[src/rtl/glb_stream_egress.sv]
// rtl/glb_stream_egress.sv - token FIFO feeding the GLB sink, closing the stream after TX_NUM done tokens
module glb_stream_egress #(
  parameter int          DEPTH      = 4,
  parameter int          TX_NUM     = 1,
  parameter logic [16:0] DONE_TOKEN = 17'h10100
) (
  input  logic        clk,
  input  logic        rst,
  input  logic        flush,
  input  logic [16:0] in_data,
  input  logic        in_valid,
  output logic        in_ready,
  output logic [16:0] out_data,
  output logic        out_valid,
  input  logic        out_ready,
  output logic        done,
  output logic [15:0] word_count
);

  localparam int AW = $clog2(DEPTH);
  localparam int CW = AW + 1;

  typedef enum logic [1:0] {IDLE, STREAM, DRAIN, DONE} state_t;

  state_t        state_q, state_d;
  logic          flush_q;
  logic [AW-1:0] wr_ptr_q, wr_ptr_d;
  logic [AW-1:0] rd_ptr_q, rd_ptr_d;
  logic [CW-1:0] count_q, count_d;
  logic [15:0]   done_seen_q, done_seen_d;
  logic [15:0]   word_count_q, word_count_d;
  logic [16:0]   mem [DEPTH];

  logic push;
  logic pop;
  logic done_hit;

  // Handshake and outputs: ready never looks at out_ready, so a full FIFO stays closed even while popping
  always_comb begin
    in_ready   = (state_q == STREAM) && (count_q < CW'(DEPTH));
    out_valid  = (state_q != IDLE) && (count_q != '0);
    out_data   = mem[rd_ptr_q];
    push       = in_valid && in_ready;
    pop        = out_valid && out_ready;
    done_hit   = push && (in_data == DONE_TOKEN);
    done       = (state_q == DONE);
    word_count = word_count_q;
  end

  // Next-state: flush overrides everything and discards the cycle's push/pop
  always_comb begin
    state_d      = state_q;
    wr_ptr_d     = wr_ptr_q;
    rd_ptr_d     = rd_ptr_q;
    count_d      = count_q;
    done_seen_d  = done_seen_q;
    word_count_d = word_count_q;
    if (flush) begin
      state_d      = IDLE;
      wr_ptr_d     = '0;
      rd_ptr_d     = '0;
      count_d      = '0;
      done_seen_d  = '0;
      word_count_d = '0;
    end else begin
      if (push) wr_ptr_d = wr_ptr_q + AW'(1);
      if (pop) begin
        rd_ptr_d = rd_ptr_q + AW'(1);
        if (word_count_q != 16'hFFFF) word_count_d = word_count_q + 16'd1;
      end
      if (push && !pop) count_d = count_q + CW'(1);
      else if (!push && pop) count_d = count_q - CW'(1);
      if (done_hit) done_seen_d = done_seen_q + 16'd1;
      case (state_q)
        IDLE:    if (flush_q) state_d = STREAM;
        STREAM:  if (done_hit && ((done_seen_q + 16'd1) == 16'(TX_NUM))) state_d = DRAIN;
        DRAIN:   if (count_d == '0) state_d = DONE;
        DONE:    state_d = DONE;
        default: state_d = IDLE;
      endcase
    end
  end

  // Control state registers
  always_ff @(posedge clk or posedge rst) begin
    if (rst) begin
      state_q      <= IDLE;
      flush_q      <= 1'b0;
      wr_ptr_q     <= '0;
      rd_ptr_q     <= '0;
      count_q      <= '0;
      done_seen_q  <= '0;
      word_count_q <= '0;
    end else begin
      state_q      <= state_d;
      flush_q      <= flush;
      wr_ptr_q     <= wr_ptr_d;
      rd_ptr_q     <= rd_ptr_d;
      count_q      <= count_d;
      done_seen_q  <= done_seen_d;
      word_count_q <= word_count_d;
    end
  end

  // Token storage; contents are meaningless while occupancy is zero, so no reset
  always_ff @(posedge clk) begin
    if (push && !flush) mem[wr_ptr_q] <= in_data;
  end

endmodule

[config.mk]
export PLATFORM = ihp-sg13g2
export DESIGN_NAME = glb_stream_egress
export DESIGN_NICKNAME = d
export VERILOG_FILES = /design/src/rtl/glb_stream_egress.sv
export SDC_FILE = /design/constraint.sdc
export NUM_CORES = 1
export LEC_CHECK = 0
export ABC_CLOCK_PERIOD_IN_PS = 1300
export BUFFER_PORTS_ARGS = -buffer_cell sg13g2_buf_4
export CORE_MARGIN = 22
export CORE_UTILIZATION = 53
export DETAILED_ROUTE_END_ITERATION = 10
export PLACE_DENSITY = 0.84
export SYNTH_ARGS = -nofsm -noshare
export SYNTH_HDL_FRONTEND = slang
export SYNTH_SLANG_ARGS = --single-unit
[constraint.sdc]
create_clock -name clk -period 1.3 [get_ports clk]
set_input_delay 0.13 -clock clk [delete_from_list [all_inputs] [get_ports clk]]
set_output_delay 0.13 -clock clk [all_outputs]
set_load 0.02 [all_outputs]
==> results of run 1 <==
[synthesized netlist by cell type (2+ instances only)]
library cell,instances,area share (%)
dfrbpq_1,110,55
mux2_1,72,13
nor2_1,29,2.2
a21oi_1,21,1.9
mux4_1,17,6.6
o21ai_1,17,1.6
nand2_1,16,1.2
inv_1,15,0.84
buf_1,12,0.89
nand3_1,10,0.93
or3_1,10,1.3
xnor2_1,10,1.5
nand4_1,9,1.0
nor2b_1,9,0.84
nor4_1,9,1.0
and2_1,8,0.74
xor2_1,8,1.2
nor3_1,7,0.65
buf_2,6,0.56
buf_4,6,0.89
buf_8,6,1.4
or4_1,6,0.89
and3_1,5,0.65
and4_1,3,0.45
nand3b_1,3,0.39
nor3_2,3,0.50
nor4_2,2,0.45
[state kept, by name (all words and copies together) (netlist names)]
name and count:
count_q 3, done_seen_q 16, flush_q 1, mem 68
rd_ptr_q 2, state_q 2, word_count 16, wr_ptr_q 2
[area by class of cell]
type	instances	area (sq um)	area share, %
multi-input cells	281	3950	32.5
clock buffers	17	392	3.23
inverters	15	81.6	0.673
clock inverters	2	10.9	0.0897
repair buffers	144	1810	15.0
flip-flops and latches	110	5400	44.5
tie cells	68	494	4.07
[power by group]
group | internal [mW] | switching (mW)
registers | 4.99 | 0.113
clock network | 0.935 | 0.784
logic | 0.518 | 0.347
[kinds of logic after synthesis]
kind of cell              Yosys count  share of synthesized area (%)
buffers and inverters              45                           4.62
DFF                               110                           55.1
AOI/OAI and AO/OA                  40                           3.77
xor gates and xnor gates           18                           2.67
and+or+nand+nor                   134                           13.7
other                               1                         0.0743
muxes                              89                           20.0
[critical path, stage by stage]
cell and delay [ps]:
dlygate4sd3_1 370, buf_4 110, nor2b_2 120, nand4_1 160
or4_1 330, buf_1 100, or3_1 130, a21oi_1 70
[per-layer routing]
layer / GRT usage, % / vias up / share of wire [%]
Metal5: 0 / - / 0
Metal4: 0 / 0 / 1.7
Metal3: 11.1 / 55 / 44
Metal2: 18.4 / 1760 / 55
Metal1: - / 2000 / -
[repair_timing]
item,4_1_cts,5_1_grt
pin swaps,0,9
hold endpoints to repair,66,0
hold buffers,17,0
endpoints found under the setup margin,1,36
gates resized for setup,1,19
setup buffers,0,11
[how the worst max path moves through the flow]
stage                               startpoint                           to  slack [ps]  cells after the start
finish                              in_data[8]  done_seen_q[15]$_DFFE_PP0P_         -10                      8
floorplan           done_seen_q[0]$_DFFE_PP0P_  done_seen_q[13]$_DFFE_PP0P_          50                      7
global route                        in_data[8]  done_seen_q[10]$_DFFE_PP0P_         -40                      8
global placement                   in_data[13]  done_seen_q[10]$_DFFE_PP0P_         -10                      8
CTS                  word_count[0]$_DFFE_PP0P_    word_count[9]$_DFFE_PP0P_           4                      6
detailed placement                  in_data[5]   done_seen_q[9]$_DFFE_PP0P_         -40                      7
==> out/metrics.cfg, run 1 <==
[routing]
remaining_drc_errors=0
wl_metal3_um=7320
metal2_length_um=9170
drt-initial-drc-count=198
wire_per_inst_um=26.3
drt-total-wl_um=16800
via_per_inst=5.99
num_vias=3815
antenna_left=0
dr_wl_metal4_um=281
dr.pass1.iters=4

[cells_and_area]
nets=659
drive_above_1_share_pct=18.5
post-route-cell-area_sq_mm=0.0121
layout_commonest_cell=dfrbpq_1
fillers=776
fin_cells=637
final_cell_mix=106 x dfrbpq_1, 72 x mux2_1, 68 x tiehi
final_core_util_pct=67.8
diodes=0
area_growth_pct=24.2

[placement]
hpwl_um=12300
place_inst=590
routabilityCongestion=0.523
io_buffers=57
dpl_worst_slack_ps=-42.8
placed_area_sq_mm=0.0113

[clock_network]
clockBufferDepth=2
clk_latency_ps=340
cts_root_buf=buf_4
clk_pin_slew_ps=40
htreeDepth=4
cts_tree=built
cts-buffers-inserted=17
clkSinkCount=110

[sta]
slew_viol_final=0
maxSlewHeadroom_pct=90.7
fin_tns_setup_ps=-21.5
clock.fmax_ghz=0.763
finalHoldViolations=0
fin_worst_skew_ps=5.49
finalSetupViolCount=3
setup_slack_ps=-11.4
drv_fanout=1
whs_ps=102
fin_crit_ps=1310
worstMarginPinSlew_ps=234
finalCritPeriodShare_pct=101

[yosys]
yosysWarnings=1
synthesis.area_sq_mm=0.00977
synth_cells=437
seq_area_frac_synth_pct=55.1
ys_ff_latch=110
synth_cell_types=35
syn_area_per_cell_sq_um=22.4
synth_ff_type=dfrbpq_1

[global_routing]
grtUsageTotal_pct=7.17
grt_pass1_wl_um=26000
grt_antenna_before_repair=0
grt_max_degree=17
grt-ovfl-total=0
grt_pass1_vias=3966

[die]
initial_core_util_pct=54.6
core_area_sq_mm=0.0179
die_y_um=180
dieWidth_um=180
io_pins=58
die_area_sq_mm=0.0323
rows=35
taps=0

[critical_path]
reg2reg_slack_ps=70
r2r_start=done_seen_q[3]$_DFFE_PP0P_
worst-setup-path-type=input port to register
critPathArrivalTime_ps=1530
worstSetupEndpointType=register
r2r_end=done_seen_q[15]$_DFFE_PP0P_
cp.required_ps=1510
path_max_fanout=7
crit_path_start_kind=input port
reg2regPathDepth=6

[run_status]
outcome=finished with violations
violations=fanout limit, setup timing

[job]
max_cap_viol_count=0

[power_and_ir_drop]
power_density_mw_per_mm2=634
leakage_nw=454
power_mw=7.69
ir_worst_vdd_uv=5290

[min_path]
min_path_type=input port to async pin

Power figures use the tool's default switching activity.
==> inputs of run 2 (changes only) <==
REMOVE_ABC_BUFFERS = 1   (was not set)
==> run 2 against run 1 <==
  * The flow finishes with violations (fanout limit)
  * Global-route usage about the same
  * Via count rose by 0.71%
  * Hold slack improved by 7.0 ps
  * Final cell count grew 0.16%
  * Critical path depth did not move
  * Register-to-register slack worse by 30 ps
  * Core utilization is 0.16 points higher
  * Non-clock buffer count grew 1
  * Clock power is essentially flat
  * Fmax grew 2.3%
  * Sequential power is essentially flat
  * Combinational power about the same
  * Critical path type unchanged
  * Critical endpoint unchanged
  * Largest cell class unchanged
==> out/metrics.cfg, run 2 (synthesis gave the netlist of run 1 again) <==
[cells_and_area]
final_core_util_pct=67.9  ; was 67.8%
largest_reg_flops=68  ; unchanged
drive_above_1_share_pct=17.6  ; was 18.5%
fillers=764  ; was 776
multiInputGateArea_sq_mm=0.00394  ; was 0.00395 sq mm
final_cell_mix=105 x dfrbpq_1, 72 x mux2_1, 68 x tiehi  ; was 106 x dfrbpq_1, 72 x mux2_1, 68 x tiehi
seq_area_sq_mm=0.00540  ; about the same
layout_commonest_cell=dfrbpq_1  ; unchanged
diodes=0  ; unchanged
area_growth_pct=24.5  ; was 24.2%
top_register=mem  ; unchanged
nets=660  ; was 659

[critical_path]
crit_path_start_kind=input port  ; unchanged
cp.required_ps=1510  ; about the same
worst-setup-path-type=input port to register  ; unchanged
r2r_start=done_seen_q[2]$_DFFE_PP0P_  ; was done_seen_q[3]$_DFFE_PP0P_
r2r_end=done_seen_q[15]$_DFFE_PP0P_  ; unchanged
worstSetupEndpointType=register  ; unchanged
critPathLaunch=in_data[8]  ; unchanged
reg2regPathDepth=6  ; unchanged
critPathArrivalTime_ps=1490  ; was 1530 ps
path_max_fanout=5  ; was 7
reg2reg_slack_ps=40  ; was 70 ps

[clock_network]
clockBufferDepth=2  ; unchanged
cts_root_buf=buf_4  ; unchanged
clk_pin_slew_ps=40  ; about the same
cts-buffers-inserted=17  ; unchanged
clk_latency_ps=340  ; about the same
clkSinkCount=110  ; unchanged
cts_tree=built  ; unchanged
htreeDepth=4  ; unchanged

[sta]
maxSlewHeadroom_pct=89.5  ; was 90.7%
rsz0062_at_grt=true
drv_fanout=1  ; unchanged
finalCritPeriodShare_pct=98.6  ; was 101%
slew_viol_final=0  ; unchanged
clock.fmax_ghz=0.780  ; was 0.763 GHz
worstMarginPinSlew_ps=264  ; was 234 ps
finalSetupViolCount=0  ; was 3
finalHoldViolations=0  ; unchanged
fin_crit_ps=1280  ; was 1310 ps
fin_worst_skew_ps=3.59  ; was 5.49 ps

[placement]
routabilityCongestion=0.494  ; was 0.523
io_buffers=57  ; unchanged
hpwl_um=12800  ; was 12300 um

[global_routing]
grt_pass1_vias=4100  ; was 3966
grtUsagemetal4_pct=0  ; unchanged
groute.layer.metal2.usage_pct=18.3  ; was 18.4%
grt_pass1_wl_um=26300  ; was 26000 um
grt-busiest-layer=Metal2  ; unchanged
grt-ovfl-total=0  ; unchanged
grtUsageTotal_pct=7.15  ; was 7.17%
metal3_usage_pct=11.1  ; about the same
grt_max_degree=17  ; unchanged
grt_antenna_before_repair=0  ; unchanged

[routing]
via_per_inst=6.02  ; was 5.99
drt-total-wl_um=16800  ; about the same
wire_per_inst_um=26.4  ; was 26.3 um
drt-initial-drc-count=134  ; was 198
num_vias=3842  ; was 3815
dr.pass1.iters=4  ; unchanged
antenna_left=0  ; unchanged
remaining_drc_errors=0  ; unchanged

[die]
io_pins=58  ; unchanged
die_area_sq_mm=0.0323  ; unchanged
rows=35  ; unchanged
dieWidth_um=180  ; unchanged
initial_core_util_pct=54.6  ; unchanged
core_area_sq_mm=0.0179  ; unchanged
die_y_um=180  ; unchanged
taps=0  ; unchanged

[min_path]
min_path_type=input port to register  ; was input port to async pin
min_to=mem[3][3]$_DFFE_PP_
hold_depth=3
min_from=in_data[3]

[power_and_ir_drop]
power_density_mw_per_mm2=631  ; was 634 mW/mm^2
leakage_nw=453  ; was 454 nW
power_mw=7.68  ; was 7.69 mW
ir_worst_vdd_uv=13900  ; was 5290 uV

[run_status]
violations=fanout limit  ; was fanout limit, setup timing
outcome=finished with violations  ; unchanged

[job]
max_cap_viol_count=0  ; unchanged

[run 2: cell type report]
class / count / share of cell area (%)
repair buffers: 145 / 15.2
inverters: 15 / 0.671
flip-flops and latches: 110 / 44.4
multi-input cells: 281 / 32.4
clock buffers: 17 / 3.22
tie cells: 68 / 4.06
clock inverters: 2 / 0.0895
[run 2: repair_timing]
action,in CTS,in global routing
setup buffers,0,3
resized for setup,3,11
hold buffers,19,3
hold endpoints to repair,43,3
setup endpoints to repair,19,63
pin swaps,1,6
[run 2: layer usage]
| metal | routed length, um | up-vias |
|---|---|---|
| Metal1 | - | 2008 |
| Metal2 | 9370 | 1777 |
| Metal3 | 7190 | 57 |
| Metal4 | 255 | 0 |
| Metal5 | 0 | - |
[run 2: worst max-delay path, stage by stage]
cell and delay (ps):
dlygate4sd3_1 350, buf_4 100, nor2b_1 130, nand4_1 180, or4_1 300, buf_1 100
or3_1 130, a21oi_1 70
[run 2: power breakdown]
part           switching, mW  internal (mW)
clock                  0.766          0.933
combinational          0.348          0.518
sequential             0.116           5.00
[run 2: how the worst max path moves through the flow]
stage	cells past startpoint	to	slack (ps)
floorplan	4	mem[2][0]$_DFFE_PP_	-730
global placement	7	done_seen_q[11]$_DFFE_PP0P_	-30
detailed placement	7	done_seen_q[11]$_DFFE_PP0P_	-60
CTS	3	out_data[3]	8
global route	6	done_seen_q[15]$_DFFE_PP0P_	-30
finish	8	done_seen_q[15]$_DFFE_PP0P_	20
[run 2: through the flow]
step | hold slack (ps) | instances | setup TNS [ps] | cell area, sq um | setup WS, ps
3_5_place_dp | 299 | 594 | -206 | 11300 | -62.7
5_1_grt | 86.3 | 638 | -95.7 | 12200 | -26.2
2_1_floorplan | 162 | 474 | -19640 | 9890 | -727
3_3_place_gp | 293 | 594 | -146 | 11300 | -33.5
6_report | 109 | 638 | 0 | 12200 | 18.6
4_1_cts | 0.297 | 632 | 0 | 12100 | 7.98
==> inputs of run 3 (changes only) <==
PLACE_DENSITY = 0.78   (was 0.84)
==> run 3 against run 2 <==
  * Die area unchanged
  * Sequential power about the same
  * Cell area increased by 0.63%
  * Setup slack gained 5.2 ps
  * Critical path type is now register to register
  * Largest cell class unchanged
  * Count of clock-buffer cells in the layout unchanged
  * Sequential share of layout area fell by 0.31 points
  * Register-to-register slack got worse by 20 ps
  * The run still ends with fanout limit unresolved
  * Total power up 0.37%
==> out/metrics.cfg, run 3 (synthesis gave the netlist of run 1 again) <==
[run_status]
outcome=finished with violations  ; unchanged
violations=fanout limit  ; unchanged

[placement]
place_inst=586  ; was 594
placed_area_sq_mm=0.0113  ; about the same
io_buffers=57  ; unchanged
dpl_worst_slack_ps=-138  ; was -62.7 ps
routabilityCongestion=0.491  ; was 0.494
hpwl_um=13100  ; was 12800 um

[die]
initial_core_util_pct=54.6  ; unchanged
core_area_sq_mm=0.0179  ; unchanged
dieWidth_um=180  ; unchanged
io_pins=58  ; unchanged
die_area_sq_mm=0.0323  ; unchanged
rows=35  ; unchanged
die_y_um=180  ; unchanged
taps=0  ; unchanged

[critical_path]
cp.required_ps=1500  ; was 1510 ps
worst-setup-path-type=register to register  ; was input port to register
crit_path_start_kind=register  ; was input port
r2r_start=done_seen_q[0]$_DFFE_PP0P_  ; was done_seen_q[2]$_DFFE_PP0P_
crit_cells=6  ; was 8
path_max_fanout=4  ; was 5
slowest_stage=or4_1  ; was dlygate4sd3_1
critPathArrivalTime_ps=1480  ; was 1490 ps
r2r_end=done_seen_q[10]$_DFFE_PP0P_  ; was done_seen_q[15]$_DFFE_PP0P_
worst-path-buf-inv=1  ; was 3
reg2reg_slack_ps=20  ; was 40 ps
critPathMaxStageDelay_ps=290  ; was 350 ps
cp_top_family=simple AND/OR/NAND/NOR gates  ; unchanged
reg2regPathDepth=6  ; unchanged
worstSetupEndpointType=register  ; unchanged
cp_cell_sequence=and4_1, nand4_1, or4_1, buf_4, or3_1, a21oi_1  ; was dlygate4sd3_1, buf_4, nor2b_1, nand4_1, or4_1, buf_1, or3_1, a21oi_1

[clock_network]
clk_latency_ps=330  ; was 340 ps
cts-buffers-inserted=17  ; unchanged
clkSinkCount=110  ; unchanged
htreeDepth=4  ; unchanged
clockBufferDepth=2  ; unchanged
clk_pin_slew_ps=40  ; about the same
cts_root_buf=buf_4  ; unchanged
cts_tree=built  ; unchanged

[global_routing]
grt_pass1_vias=4016  ; was 4100
grt_max_degree=17  ; unchanged
grt_pass1_wl_um=26700  ; was 26300 um
grt-ovfl-total=0  ; unchanged
grtUsageTotal_pct=7.31  ; was 7.15%
grt_antenna_before_repair=0  ; unchanged

[min_path]
min_to=mem[0][2]$_DFFE_PP_  ; was mem[3][3]$_DFFE_PP_
min_path_type=input port to register  ; unchanged
min_from=in_data[2]  ; was in_data[3]
hold_depth=2  ; was 3

[routing]
dr.pass1.iters=4  ; unchanged
remaining_drc_errors=0  ; unchanged
via_per_inst=5.93  ; was 6.02
antenna_left=0  ; unchanged
wire_per_inst_um=26.9  ; was 26.4 um
drt-initial-drc-count=198  ; was 134
num_vias=3786  ; was 3842
drt-total-wl_um=17200  ; was 16800 um

[sta]
worstMarginPinSlew_ps=232  ; was 264 ps
maxSlewHeadroom_pct=90.8  ; was 89.5%
fin_tns_setup_ps=0  ; unchanged
clock.fmax_ghz=0.784  ; was 0.780 GHz
finalCritPeriodShare_pct=98.2  ; was 98.6%
slew_viol_final=0  ; unchanged
fin_worst_skew_ps=3.42  ; was 3.59 ps
finalHoldViolations=0  ; unchanged
setup_slack_ps=23.8  ; was 18.6 ps
fin_crit_ps=1280  ; about the same
rsz0062_at_grt=true  ; unchanged
drv_fanout=1  ; unchanged
whs_ps=14.9  ; was 109 ps
finalSetupViolCount=0  ; unchanged

[power_and_ir_drop]
power_mw=7.71  ; was 7.68 mW
leakage_nw=446  ; was 453 nW
ir_worst_vdd_uv=5390  ; was 13900 uV
power_density_mw_per_mm2=630  ; was 631 mW/mm^2

[cells_and_area]
final_core_util_pct=68.3  ; was 67.9%
nets=660  ; unchanged
seq_area_sq_mm=0.00539  ; was 0.00540 sq mm
top_register=mem  ; unchanged
final_cell_mix=107 x dfrbpq_1, 72 x mux2_1, 68 x tiehi  ; was 105 x dfrbpq_1, 72 x mux2_1, 68 x tiehi
post-route-cell-area_sq_mm=0.0122  ; about the same
area_growth_pct=25.3  ; was 24.5%
drive_above_1_share_pct=17.6  ; unchanged
largest_reg_flops=68  ; unchanged
fillers=773  ; was 764
layout_commonest_cell=dfrbpq_1  ; unchanged
fin_cells=638  ; unchanged
diodes=0  ; unchanged
multiInputGateArea_sq_mm=0.00393  ; was 0.00394 sq mm

[job]
max_cap_viol_count=0  ; unchanged

==> run 3: final cells by class <==
type,instances,area share (%)
Tie cell,68,4.03
Clock buffer,17,3.20
Timing Repair Buffer,145,15.8
Sequential cell,110,44.1
Inverter,15,0.667
Multi-Input combinational cell,281,32.1
Clock inverter,2,0.0889
==> run 3: power breakdown <==
part	switching, mW	total [mW]	internal [mW]
logic	0.348	0.875	0.527
registers	0.118	5.11	4.99
clock network	0.785	1.72	0.933
total	1.25	7.71	6.46
==> run 3: worst max path at each step <==
stage	from	end	slack [ps]
final	done_seen_q[0]$_DFFE_PP0P_	done_seen_q[10]$_DFFE_PP0P_	20
after global routing	done_seen_q[0]$_DFFE_PP0P_	done_seen_q[10]$_DFFE_PP0P_	-30
after CTS	rd_ptr_q[0]$_DFFE_PP0P_	out_data[13]	0.8
after detailed placement	in_data[13]	done_seen_q[9]$_DFFE_PP0P_	-140
after global placement	in_data[13]	done_seen_q[9]$_DFFE_PP0P_	-120
after floorplan	state_q[0]$_DFFE_PP0P_	mem[2][0]$_DFFE_PP_	-730
==> run 3: timing repair <==
item	CTS	global route
endpoints found under the setup margin	17	35
hold buffers	20	9
pin swaps	1	9
endpoints found under the hold margin	39	14
setup buffers	0	4
resized for setup	3	9
==> run 3: metal layers <==
layer / global-route usage (%) / wire length [um] / vias up
Metal3: 11.4 / 7440 / 55
Metal5: 0 / 0 / -
Metal1: - / - / 2019
Metal2: 18.7 / 9530 / 1712
Metal4: 0.0286 / 218 / 0
